--- config.mk ---
export PLATFORM = ihp-sg13g2
export DESIGN_NAME = fetch_unit
export DESIGN_NICKNAME = d
export VERILOG_FILES = /design/src/rtl/fetch_unit.sv
export SDC_FILE = /design/constraint.sdc
export NUM_CORES = 1
export LEC_CHECK = 0
export CAP_MARGIN = 0
export CORE_MARGIN = 25
export CORE_UTILIZATION = 57
export DETAILED_ROUTE_END_ITERATION = 10
export DONT_BUFFER_PORTS = 1
export PLACE_DENSITY = 0.74
export SLEW_MARGIN = 25
export SYNTH_ARGS = -nofsm -noshare
export SYNTH_HDL_FRONTEND = slang
export SYNTH_SLANG_ARGS = --single-unit
--- constraint.sdc ---
create_clock -name clk -period 2.8 [get_ports clk]
set_input_delay 0.14 -clock clk [delete_from_list [all_inputs] [get_ports clk]]
set_output_delay 0.14 -clock clk [all_outputs]
set_load 0.005 [all_outputs]
--- src/rtl/fetch_unit.sv ---
// fetch_unit -- instruction fetch stage with a 2-bit bimodal branch predictor.
//
// Issues at most one outstanding instruction-memory request. At 1-cycle memory
// latency it delivers one instruction per cycle. The next request address is
// produced in the same cycle as the delivery, using the BHT (conditional
// branches) or an unconditional JAL target.
//
// Ports
//   clk, reset_n            clock; asynchronous active-low reset
//   stall_i                 IF/ID is holding, so the current delivery is not consumed
//   redirect_i/_pc_i        EX-stage correction; highest priority
//   update_valid_i/_pc_i/_taken_i   resolved conditional branch, trains the BHT
//   imem_req_o/_addr_o      single-cycle fetch request pulse and address
//   imem_valid_i/_rdata_i   memory response strobe and instruction word
//   instruction_o, pc_o, br_pred_o  delivered word, its PC, predicted-taken flag
module fetch_unit #(
    parameter logic [31:0] RESET_PC    = 32'h0000_0000,
    parameter int          BHT_ENTRIES = 16
) (
    input  logic        clk,
    input  logic        reset_n,
    input  logic        stall_i,
    input  logic        redirect_i,
    input  logic [31:0] redirect_pc_i,
    input  logic        update_valid_i,
    input  logic [31:0] update_pc_i,
    input  logic        update_taken_i,
    output logic        imem_req_o,
    output logic [31:0] imem_addr_o,
    input  logic        imem_valid_i,
    input  logic [31:0] imem_rdata_i,
    output logic [31:0] instruction_o,
    output logic [31:0] pc_o,
    output logic        br_pred_o
);

    localparam int          IDX_W = $clog2(BHT_ENTRIES);
    localparam logic [31:0] NOP   = 32'h0000_0013;

    typedef enum logic [1:0] {ST_REQ, ST_WAIT, ST_HOLD, ST_DROP} state_t;

    state_t      state, state_nxt;
    logic [31:0] pc, pc_nxt;
    logic [31:0] hold_instr;
    logic        hold_pred;
    logic        capture;
    logic [1:0]  bht [BHT_ENTRIES];

    // Bits of the update PC outside the index field never matter.
    logic unused_upd_bits;
    assign unused_upd_bits = ^{update_pc_i[31:IDX_W+2], update_pc_i[1:0]};

    // Decode of the word being delivered (live response or the held copy).
    logic [31:0] word, b_imm, j_imm, target, next_pc;
    logic [IDX_W-1:0] lk_idx, upd_idx;
    logic is_br, is_jal, pred_live, pred;

    assign word      = (state == ST_HOLD) ? hold_instr : imem_rdata_i;
    assign is_br     = (word[6:0] == 7'b1100011);
    assign is_jal    = (word[6:0] == 7'b1101111);
    assign b_imm     = {{19{word[31]}}, word[31], word[7], word[30:25], word[11:8], 1'b0};
    assign j_imm     = {{11{word[31]}}, word[31], word[19:12], word[20], word[30:21], 1'b0};
    assign lk_idx    = pc[IDX_W+1:2];
    assign upd_idx   = update_pc_i[IDX_W+1:2];
    // Lookup reads the register array directly, so a same-cycle update of the
    // same entry is seen only from the next cycle on.
    assign pred_live = is_jal | (is_br & bht[lk_idx][1]);
    // A held word keeps the prediction it had when it first arrived.
    assign pred      = (state == ST_HOLD) ? hold_pred : pred_live;
    assign target    = pc + (is_jal ? j_imm : b_imm);
    assign next_pc   = pred ? target : pc + 32'd4;

    always_comb begin
        state_nxt     = state;
        pc_nxt        = pc;
        capture       = 1'b0;
        imem_req_o    = 1'b0;
        imem_addr_o   = pc;
        instruction_o = NOP;
        pc_o          = pc;
        br_pred_o     = 1'b0;
        if (redirect_i) begin
            pc_nxt    = redirect_pc_i;
            // A request still in flight must be drained before refetching.
            state_nxt = (state == ST_WAIT && !imem_valid_i) ? ST_DROP : ST_REQ;
        end else begin
            case (state)
                ST_REQ: begin
                    imem_req_o = 1'b1;
                    state_nxt  = ST_WAIT;
                end
                ST_WAIT: begin
                    if (imem_valid_i) begin
                        instruction_o = word;
                        br_pred_o     = pred;
                        if (!stall_i) begin
                            imem_req_o  = 1'b1;
                            imem_addr_o = next_pc;
                            pc_nxt      = next_pc;
                        end else begin
                            capture   = 1'b1;
                            state_nxt = ST_HOLD;
                        end
                    end
                end
                ST_HOLD: begin
                    instruction_o = word;
                    br_pred_o     = pred;
                    if (!stall_i) begin
                        imem_req_o  = 1'b1;
                        imem_addr_o = next_pc;
                        pc_nxt      = next_pc;
                        state_nxt   = ST_WAIT;
                    end
                end
                ST_DROP: begin
                    if (imem_valid_i) state_nxt = ST_REQ;
                end
                default: state_nxt = ST_REQ;
            endcase
        end
        // State is already REQ while reset is held; keep the bus quiet.
        if (!reset_n) imem_req_o = 1'b0;
    end

    always_ff @(posedge clk or negedge reset_n) begin
        if (!reset_n) begin
            state      <= ST_REQ;
            pc         <= RESET_PC;
            hold_instr <= '0;
            hold_pred  <= 1'b0;
        end else begin
            state <= state_nxt;
            pc    <= pc_nxt;
            if (capture) begin
                hold_instr <= imem_rdata_i;
                hold_pred  <= pred_live;
            end
        end
    end

    always_ff @(posedge clk or negedge reset_n) begin
        if (!reset_n) begin
            for (int i = 0; i < BHT_ENTRIES; i++) bht[i] <= 2'b01;
        end else if (update_valid_i) begin
            if (update_taken_i && bht[upd_idx] != 2'b11)
                bht[upd_idx] <= bht[upd_idx] + 2'b01;
            else if (!update_taken_i && bht[upd_idx] != 2'b00)
                bht[upd_idx] <= bht[upd_idx] - 2'b01;
        end
    end

endmodule
==> results of run 1 <==
-- worst paths after layout --
path	from	endpoint	slack, ns	cells past startpoint
min in group clk	redirect_i	pc_o[14]	-0.04	1
max reg2reg	state[0]	pc_o[20]	-0.08	22
max	state[0]	imem_addr_o[30]	-0.13	18
max in group asynchronous	reset_n	bht[17]	1.78	4
min reg2reg	bht[2]	bht[2]	0.32	1
min	reset_n	bht[9]	-0.04	0
-- through the flow --
step / TNS (ns) / std cells / instance area (µm²) / power [W]
2_1_floorplan: 0 / 1093 / 15600 / 0.00368
3_3_place_gp: 0 / 1112 / 15600 / 0.00394
3_5_place_dp: 0 / 1112 / 15600 / 0.00398
4_1_cts: -1.37 / 1245 / 18000 / 0.00543
5_1_grt: -4.84 / 1274 / 18400 / 0.00574
6_report: -0.763 / 1274 / 18400 / 0.00550
-- cell families after synthesis --
kind of cell / Yosys count / share of synthesized area
mux: 134 / 0.177
buf+inv: 153 / 0.0757
compound gates: 232 / 0.153
xor+xnor: 52 / 0.0484
flops: 99 / 0.311
simple gates: 423 / 0.235
-- registers in the layout, summed over array words and instances (netlist names) --
| signal | cells |
|---|---|
| pc_o | 32 |
| bht | 32 |
| state | 2 |
| hold_instr | 32 |
| hold_pred | 1 |
-- critical path: cells and delay by family, from the launching register on --
family | cells | cell delay [ns]
multiplexers | 3 | 0.59
XOR/XNOR | 2 | 0.27
AO/OA/AOI/OAI | 4 | 0.56
flip-flops | 1 | 0.17
AND/OR/NAND/NOR | 3 | 0.26
buffers and inverters | 6 | 0.64
-- what timing repair did --
| item | 4_1_cts | 5_1_grt |
|---|---|---|
| endpoints found under the hold margin | 89 | 7 |
| gates resized for setup | 27 | 45 |
| hold buffers | 72 | 1 |
| setup buffers | 31 | 27 |
| setup endpoints to repair | 18 | 36 |
| pin swaps | 18 | 32 |
-- per-layer routing --
| metal | wire length (µm) | vias up |
|---|---|---|
| Metal5 | 7 | - |
| Metal4 | 2400 | 4 |
| Metal3 | 17600 | 353 |
| Metal2 | 20200 | 3989 |
| Metal1 | - | 4296 |
-- cell usage in the layout (no fill, tap or decap), types with 10 or more instances in the layout --
master	synthesis	layout
a21o_1	14	12
nor2b_1	13	13
nand4_1	14	14
and2_1	31	31
nand3_1	43	43
a21oi_1	71	62
or2_1	10	10
nand2_1	89	82
xor2_1	11	11
inv_1	51	64
nor4_1	12	11
dlygate4sd3_1	0	72
o21ai_1	72	72
a21oi_2	1	10
nor2_1	115	107
buf_8	5	10
dfrbpq_1	99	97
nand2b_1	24	21
buf_1	77	145
mux4_1	16	16
nor3_1	41	38
mux2_1	117	112
a22oi_1	48	48
a221oi_1	24	24
xnor2_1	41	41
buf_2	12	18
buf_16	0	16
-- layout make-up --
type                       instances  area, µm²
inverter                          51        278
clock inverter                    13       70.8
clock buffer                      17        749
timing repair buffer             253       2730
multi-input combinational        841       9720
sequential                        99       4850
fill                            1262       8360
-- power groups by stage --
stage                     registers [W]  clock network (W)  logic, W
after floorplan                 0.00261                  0   0.00107
after global placement          0.00271                  0   0.00123
after detailed placement        0.00272                  0   0.00126
after CTS                       0.00271            0.00135   0.00137
after global routing            0.00275            0.00141   0.00158
final                           0.00271            0.00134   0.00146
==> impl_metrics.py, run 1 <==
metrics = {
    "outcome": {
        "outcome": "complete, but fails checks",
        "violations": "negative hold slack, max-fanout violations, negative setup slack",
    },
    "final_layout": {
        "syn2layout_area_growth_pct": 18.1,
        "drive_gt1_frac": 0.0769,
        "layout.nets": 1366,
        "final_util": 0.688,
        "antenna_cells": 0,
    },
    "worst_setup_path": {
        "cp_data_required_time_ns": 2.66,
        "crit_chain": "buf_1, nor2b_2, mux2_2, nor3_2, buf_8, buf_2, mux2_1, xnor2_1, buf_1, nor2_1, a221oi_1, buf_2, a21o_2, a21o_2, mux2_1, xnor2_1, a221oi_1, buf_2",
        "startpoint_type": "flip-flop",
        "cp.arrival_ns": 2.79,
        "crit_type": "reg -> out",
        "slowest_delay_ns": 0.23,
        "slowest_stage": "mux2_2",
        "worstPathMaxFanout": 8,
        "cp-end-kind": "output port",
        "cpMostUsedCell": "buf_2",
    },
    "global_route": {
        "grtUsagemetal2": 0.284,
        "grt_pass1_wl_um": 60000,
        "grt-ovfl-total": 0,
        "grt_pass1_vias": 8391,
        "busiest_layer": "Metal2",
        "gr-usage-metal3": 0.175,
        "grt_usage": 0.113,
        "grt_use_metal4": 0.00477,
        "grt_start_max_net_pins": 107,
        "antenna_found_initial": 0,
    },
    "placement": {
        "gp_congestion": 0.559,
        "place_hpwl_um": 29700,
        "portBuffers": 0,
        "pre_cts_ws_ns": 0.0412,
    },
    "sta": {
        "rsz0062_at_grt": "yes",
        "drv_fanout": 1,
        "period_share": 1.05,
        "min_period_ns": 2.93,
        "fin_ws_ns": -0.129,
        "clock.fmax_mhz": 341,
        "drv_slew": 0,
        "tightest_slew_ns": 0.535,
        "final-hold-violation-count": 77,
        "hold_ws_ns": -0.0403,
        "slew-limit-headroom": 0.787,
        "setup_viol": 11,
        "skew_ns": 0.00546,
    },
    "synth": {
        "yosysSeqAreaShare": 0.311,
        "yosys_warnings": 1,
        "synth_fp_nets": 1196,
        "synth_area_um2": 15600,
        "synthTopCellsByCount": "mux2_1, nor2_1, dfrbpq_1, nand2_1, buf_1",
        "yosys.area.top_type_share": 0.311,
        "syn_area_per_cell_um2": 14.3,
        "ys_types": 35,
        "synth_top_area_cell": "dfrbpq_1",
        "ys.flop_type": "dfrbpq_1",
        "syn-instance-count": 1093,
        "yosysMostFrequentCell": "mux2_1",
        "synthTopCellsByArea": "dfrbpq_1, mux2_1, nor2_1",
        "synth-seq-cells": 99,
    },
    "power": {
        "p_int_w": 0.00408,
        "p_sw_frac": 0.259,
        "vdd_drop_max_v": 0.00875,
        "power_frac_seq": 0.492,
        "p_sw_w": 0.00142,
        "combPwrFrac": 0.265,
        "p_leak_nw": 652,
        "clockPowerShare": 0.243,
        "cellPowerDensity_nw_per_um2": 299,
    },
    "die": {
        "initial_core_util": 0.582,
        "pin_count": 201,
        "die-height_um": 215,
        "die_area_um2": 46400,
        "nWellTaps": 0,
        "die_x_um": 215,
        "fp.coreArea_um2": 26800,
        "num_rows": 43,
    },
    "drt": {
        "drc_errors": 0,
        "drtAntennaViolNets": 0,
        "wl_per_cell_um": 31.6,
        "vias": 8642,
        "vias_per_cell": 6.78,
        "wirelength_um": 40200,
        "first_pass_iters": 5,
        "drtIter0Drc": 611,
    },
    "clock_tree": {
        "insertion_delay_ns": 0.30,
        "clkTransAtPathRegs_ns": 0.03,
        "ctsHtreeMaxLevel": 4,
        "clockBufferDepth": 2,
        "numCtsBuffers": 17,
        "root_buffer": "buf_8",
        "cts_tree": "built",
        "cts_sinks": 99,
    },
    "hold_path": {
        "hold_path.class": "in -> async",
    },
    "flow_run": {
        "maxCapViolCount": 0,
    },
}
Power figures use the tool's default switching activity.
==> inputs of run 2 (changes only) <==
--- a/config.mk
+++ b/config.mk
@@ -6,11 +6,13 @@
 export NUM_CORES = 1
 export LEC_CHECK = 0
 export CAP_MARGIN = 0
+export CELL_PAD_IN_SITES_DETAIL_PLACEMENT = 1
+export CELL_PAD_IN_SITES_GLOBAL_PLACEMENT = 2
 export CORE_MARGIN = 25
-export CORE_UTILIZATION = 57
+export CORE_UTILIZATION = 40
 export DETAILED_ROUTE_END_ITERATION = 10
 export DONT_BUFFER_PORTS = 1
-export PLACE_DENSITY = 0.74
+export PLACE_DENSITY_LB_ADDON = 0.1
 export SLEW_MARGIN = 25
 export SYNTH_ARGS = -nofsm -noshare
 export SYNTH_HDL_FRONTEND = slang
==> impl_metrics.py, run 2 (synthesis results as in run 1) <==
metrics = {
    "worst_setup_path": {
        "cp_data_required_time_ns": 2.97,
        "crit_chain": "nand2b_2, buf_8, mux2_2, buf_8, nor3_2, buf_8, mux2_1, xor2_1, o21ai_1, nor4_2, a221oi_1, a21o_2, a21o_2, buf_1, buf_8, xnor2_1, a221oi_1, buf_1, buf_1, buf_1, buf_1, buf_1, a221oi_1",
        "crit_type": "reg -> reg",
        "cp-end-kind": "flip-flop",
        "startpoint_type": "flip-flop",
        "slowest_delay_ns": 0.22,
        "cp_top_family": "buffers and inverters",
        "reg2reg_from": "state[0]",
        "slowest_stage": "a221oi_1",
        "path_buf_inv": 10,
        "worstSetupStartpoint": "state[0]",
        "worstPathMaxFanout": 7,
        "cp.arrival_ns": 3.12,
        "cpMostUsedCell": "buf_1",
    },
    "power": {
        "p_leak_nw": 1190,
        "p_sw_w": 0.00149,
        "clockPowerShare": 0.243,
        "cellPowerDensity_nw_per_um2": 297,
        "p_int_w": 0.00413,
        "power_frac_seq": 0.480,
        "combPwrFrac": 0.277,
        "p_sw_frac": 0.266,
        "vdd_drop_max_v": 0.00754,
    },
    "sta": {
        "drv_slew": 0,
        "min_period_ns": 2.95,
        "fin_ws_ns": -0.152,
        "period_share": 1.05,
        "hold_ws_ns": -0.0591,
        "skew_ns": 0.0138,
        "clock.fmax_mhz": 339,
        "setup_viol": 16,
        "final-hold-violation-count": 70,
        "rsz0062_at_grt": "yes",
        "slew-limit-headroom": 0.707,
        "tightest_slew_ns": 0.734,
        "drv_fanout": 2,
    },
    "outcome": {
        "outcome": "complete, but fails checks",
        "violations": "negative hold slack, max-fanout violations, negative setup slack",
    },
    "clock_tree": {
        "insertion_delay_ns": 0.31,
        "ctsHtreeMaxLevel": 4,
        "clkTransAtPathRegs_ns": 0.03,
        "clockBufferDepth": 2,
        "cts_tree": "built",
        "numCtsBuffers": 17,
        "root_buffer": "buf_8",
        "cts_sinks": 99,
    },
    "drt": {
        "drc_errors": 0,
        "wirelength_um": 45900,
        "drtAntennaViolNets": 0,
        "drtIter0Drc": 454,
        "first_pass_iters": 4,
        "vias_per_cell": 6.54,
        "wl_per_cell_um": 34.7,
        "vias": 8635,
    },
    "placement": {
        "portBuffers": 0,
        "gp_congestion": 0.527,
        "dp.cells": 1122,
        "place_hpwl_um": 34000,
        "pre_cts_ws_ns": 0.0147,
    },
    "global_route": {
        "gr-usage-metal3": 0.157,
        "grt_pass1_wl_um": 68400,
        "grt_pass1_vias": 9170,
        "grtUsagemetal2": 0.240,
        "grt_usage": 0.0970,
        "busiest_layer": "Metal2",
        "grt_start_max_net_pins": 101,
        "grt_use_metal4": 0,
        "antenna_found_initial": 0,
        "grt-ovfl-total": 0,
    },
    "die": {
        "fp.coreArea_um2": 37900,
        "die_area_um2": 61200,
        "die-height_um": 247,
        "initial_core_util": 0.411,
        "pin_count": 201,
        "nWellTaps": 0,
        "num_rows": 51,
        "die_x_um": 247,
    },
    "flow_run": {
        "maxCapViolCount": 0,
    },
    "final_layout": {
        "drive_gt1_frac": 0.0879,
        "layout.nets": 1412,
        "final_common_cell": "buf_1",
        "antenna_cells": 0,
        "syn2layout_area_growth_pct": 21.4,
        "finalNonFillerCells": 1320,
        "final_cell_mix": "buf_1, mux2_1, nor2_1, dfrbpq_1, nand2_1",
    },
    "hold_path": {
        "hold_path.class": "in -> reg",
        "worstHoldStart": "redirect_i",
    },
}
-- run 2: layout make-up --
type	count	area [µm²]
fill	2639	19000
multi-input combinational	841	9770
timing repair buffer	299	3200
sequential	99	4850
clock buffer	17	749
clock inverter	13	70.8
inverter	51	278
-- run 2: power by group through the flow --
stage / Sequential (W) / Combinational (W) / Clock [W]
CTS: 0.00270 / 0.00147 / 0.00140
global route: 0.00275 / 0.00171 / 0.00145
floorplan: 0.00261 / 0.00107 / 0
finish: 0.00270 / 0.00156 / 0.00137
detailed placement: 0.00272 / 0.00133 / 0
global placement: 0.00271 / 0.00131 / 0
-- run 2: worst paths after layout --
check,to,slack (ns),cells past startpoint
setup / recovery,pc_o[20],-0.15,23
setup reg to reg,pc_o[20],-0.15,23
hold / removal,pc_o[5],-0.06,1
max in group asynchronous,bht[14],1.78,1
min in group asynchronous,bht[21],-0.04,0
hold reg to reg,bht[10],0.32,1
-- run 2: per-stage QoR --
step	util	setup TNS [ns]	area (µm²)	total power, W
floorplan	-	0	15600	0.00368
global placement	0.415	0	15700	0.00402
detailed placement	0.415	0	15700	0.00405
CTS	0.483	-2.05	18300	0.00557
global route	0.499	-5.55	18900	0.00591
finish	0.499	-1.16	18900	0.00562
-- run 2: worst register-to-register path, stage by stage (launching register included) --
cell,delay [ns]
dfrbpq_1,0.18
nand2b_2,0.14
buf_8,0.10
mux2_2,0.17
buf_8,0.09
nor3_2,0.09
buf_8,0.12
mux2_1,0.20
xor2_1,0.09
o21ai_1,0.10
nor4_2,0.15
a221oi_1,0.13
a21o_2,0.19
a21o_2,0.16
buf_1,0.10
buf_8,0.08
xnor2_1,0.09
a221oi_1,0.22
buf_1,0.12
buf_1,0.07
buf_1,0.07
buf_1,0.07
buf_1,0.07
a221oi_1,0.03
-- run 2: layer usage --
layer | vias up | routed length [µm]
Metal4 | 0 | 799
Metal1 | 4401 | -
Metal3 | 111 | 20500
Metal2 | 4123 | 24500
Metal5 | - | 0
-- run 2: repair_timing --
item | in CTS | in global routing
pin swaps | 39 | 54
hold buffers | 73 | 5
resized for setup | 22 | 64
setup endpoints to repair | 19 | 43
setup buffers | 66 | 45
endpoints found under the hold margin | 73 | 3
==> inputs of run 3 (changes only) <==
--- a/config.mk
+++ b/config.mk
@@ -9,7 +9,7 @@
 export CELL_PAD_IN_SITES_DETAIL_PLACEMENT = 1
 export CELL_PAD_IN_SITES_GLOBAL_PLACEMENT = 2
 export CORE_MARGIN = 25
-export CORE_UTILIZATION = 40
+export CORE_UTILIZATION = 41
 export DETAILED_ROUTE_END_ITERATION = 10
 export DONT_BUFFER_PORTS = 1
 export PLACE_DENSITY_LB_ADDON = 0.1
==> impl_metrics.py, run 3 (synthesis results as in run 1) <==
metrics = {
    "global_route": {
        "grt_usage": 0.0980,
        "grt-ovfl-total": 0,
        "antenna_found_initial": 0,
        "grt_pass1_vias": 9221,
        "grt_start_max_net_pins": 101,
        "grt_pass1_wl_um": 68500,
    },
    "sta": {
        "rsz0062_at_grt": "yes",
        "period_share": 1.04,
        "tightest_slew_ns": 0.355,
        "drv_fanout": 1,
        "hold_ws_ns": -0.0490,
        "final-hold-violation-count": 77,
        "min_period_ns": 2.92,
        "fin_ws_ns": -0.125,
        "slew-limit-headroom": 0.858,
        "skew_ns": 0.0196,
        "tns_ns": -0.719,
        "clock.fmax_mhz": 342,
        "setup_viol": 13,
        "drv_slew": 0,
    },
    "flow_run": {
        "maxCapViolCount": 0,
    },
    "worst_setup_path": {
        "startpoint_type": "flip-flop",
        "cp_data_required_time_ns": 2.66,
        "reg2reg_depth": 22,
        "worstPathMaxFanout": 5,
        "timing.rr.end": "pc_o[20]",
        "endpoint": "imem_addr_o[30]",
        "cp.arrival_ns": 2.78,
        "crit_type": "reg -> out",
        "reg2reg_from": "state[1]",
        "worstSetupStartpoint": "state[1]",
        "reg2reg_setup_slack_ns": -0.11,
        "cp-end-kind": "output port",
    },
    "outcome": {
        "outcome": "complete, but fails checks",
        "violations": "negative hold slack, max-fanout violations, negative setup slack",
    },
    "drt": {
        "metal4_length_um": 492,
        "vias": 8692,
        "drtAntennaViolNets": 0,
        "wl_per_cell_um": 35.5,
        "wl_metal2_um": 25000,
        "drtIter0Drc": 462,
        "first_pass_iters": 4,
        "wl_metal3_um": 20400,
        "wirelength_um": 45800,
        "vias_per_cell": 6.74,
        "drc_errors": 0,
    },
    "power": {
        "p_leak_nw": 1180,
        "power_w": 0.00555,
        "vdd_drop_max_v": 0.00560,
        "cellPowerDensity_nw_per_um2": 298,
    },
    "final_layout": {
        "layout.nets": 1381,
        "nFillCells": 2600,
        "final_util": 0.497,
        "finalNonFillerCells": 1289,
        "final_common_cell": "buf_1",
        "drive_gt1_frac": 0.0931,
        "final_cell_mix": "buf_1, mux2_1, nor2_1, dfrbpq_1, nand2_1",
        "syn2layout_area_growth_pct": 19.5,
        "antenna_cells": 0,
    },
    "placement": {
        "portBuffers": 0,
        "gp_congestion": 0.525,
        "pre_cts_ws_ns": -0.0300,
        "place_hpwl_um": 33900,
        "dp.cells": 1109,
    },
    "clock_tree": {
        "clkTransAtPathRegs_ns": 0.03,
        "numCtsBuffers": 17,
        "cts_tree": "built",
        "ctsHtreeMaxLevel": 4,
        "insertion_delay_ns": 0.31,
        "clockBufferDepth": 2,
        "cts_sinks": 99,
        "root_buffer": "buf_8",
    },
    "die": {
        "die_area_um2": 60000,
        "initial_core_util": 0.416,
        "fp.coreArea_um2": 37500,
        "pin_count": 201,
        "nWellTaps": 0,
        "die_x_um": 245,
        "die-height_um": 245,
        "num_rows": 51,
    },
    "hold_path": {
        "hold_path.class": "in -> reg",
    },
}
[run 3: cell types whose count changed in the layout (fill, tap and decap cells not counted), sizes merged]
cell         delta
dlygate4sd3     -2
buf            -29
[run 3: cell type report]
| cell class | count | area [µm²] | area share |
|---|---|---|---|
| Sequential cell | 99 | 4850 | 0.261 |
| Timing Repair Buffer | 268 | 2930 | 0.157 |
| Clock inverter | 13 | 70.8 | 0.00380 |
| Inverter | 51 | 278 | 0.0149 |
| Clock buffer | 17 | 749 | 0.0402 |
| Multi-Input combinational cell | 841 | 9740 | 0.523 |
[run 3: what timing repair did]
| item | in CTS | in global routing |
|---|---|---|
| hold endpoints to repair | 77 | 2 |
| hold buffers | 75 | 1 |
| pin swaps | 35 | 47 |
| setup buffers | 55 | 37 |
| resized for setup | 41 | 46 |
| cloned | 0 | 0 |
| endpoints found under the setup margin | 24 | 37 |
[run 3: per-layer routing]
layer,part of all wire,global-route usage,vias to the layer above
Metal5,0,0,-
Metal4,0.011,0,0
Metal3,0.44,0.156,133
Metal2,0.55,0.245,4234
Metal1,-,-,4325
[run 3: critical path, cell delays in order, from the launching register on]
cell and delay [ns]:
dfrbpq_2 0.20, nand2b_1 0.10, buf_8 0.11, mux2_2 0.16
or3_2 0.22, buf_8 0.10, mux4_1 0.16, a221oi_1 0.20
nor2_2 0.09, a221oi_1 0.23, a21o_2 0.19, a21o_2 0.13
mux2_1 0.17, xnor2_1 0.11, a221oi_1 0.18, buf_2 0.13
[run 3: worst min-delay path by stage]
stage	startpoint	endpoint	depth (start not counted)
after floorplan	reset_n	bht[0]	0
after global placement	redirect_pc_i[31]	pc_o[31]	2
after detailed placement	redirect_pc_i[21]	pc_o[21]	2
after CTS	redirect_i	pc_o[15]	2
after global routing	redirect_i	pc_o[30]	2
final	redirect_i	pc_o[5]	1
[run 3: metrics by stage]
stage,hold WS (ns),area (µm²)
floorplan,0.237,15600
global placement,0.242,15600
detailed placement,0.247,15600
CTS,0.000789,18300
global route,0.0220,18600
finish,-0.0490,18600
[run 3: power by group]
part           switching [W]  internal, W
Combinational       0.000730     0.000757
Sequential          0.000244      0.00246
Clock               0.000489     0.000871
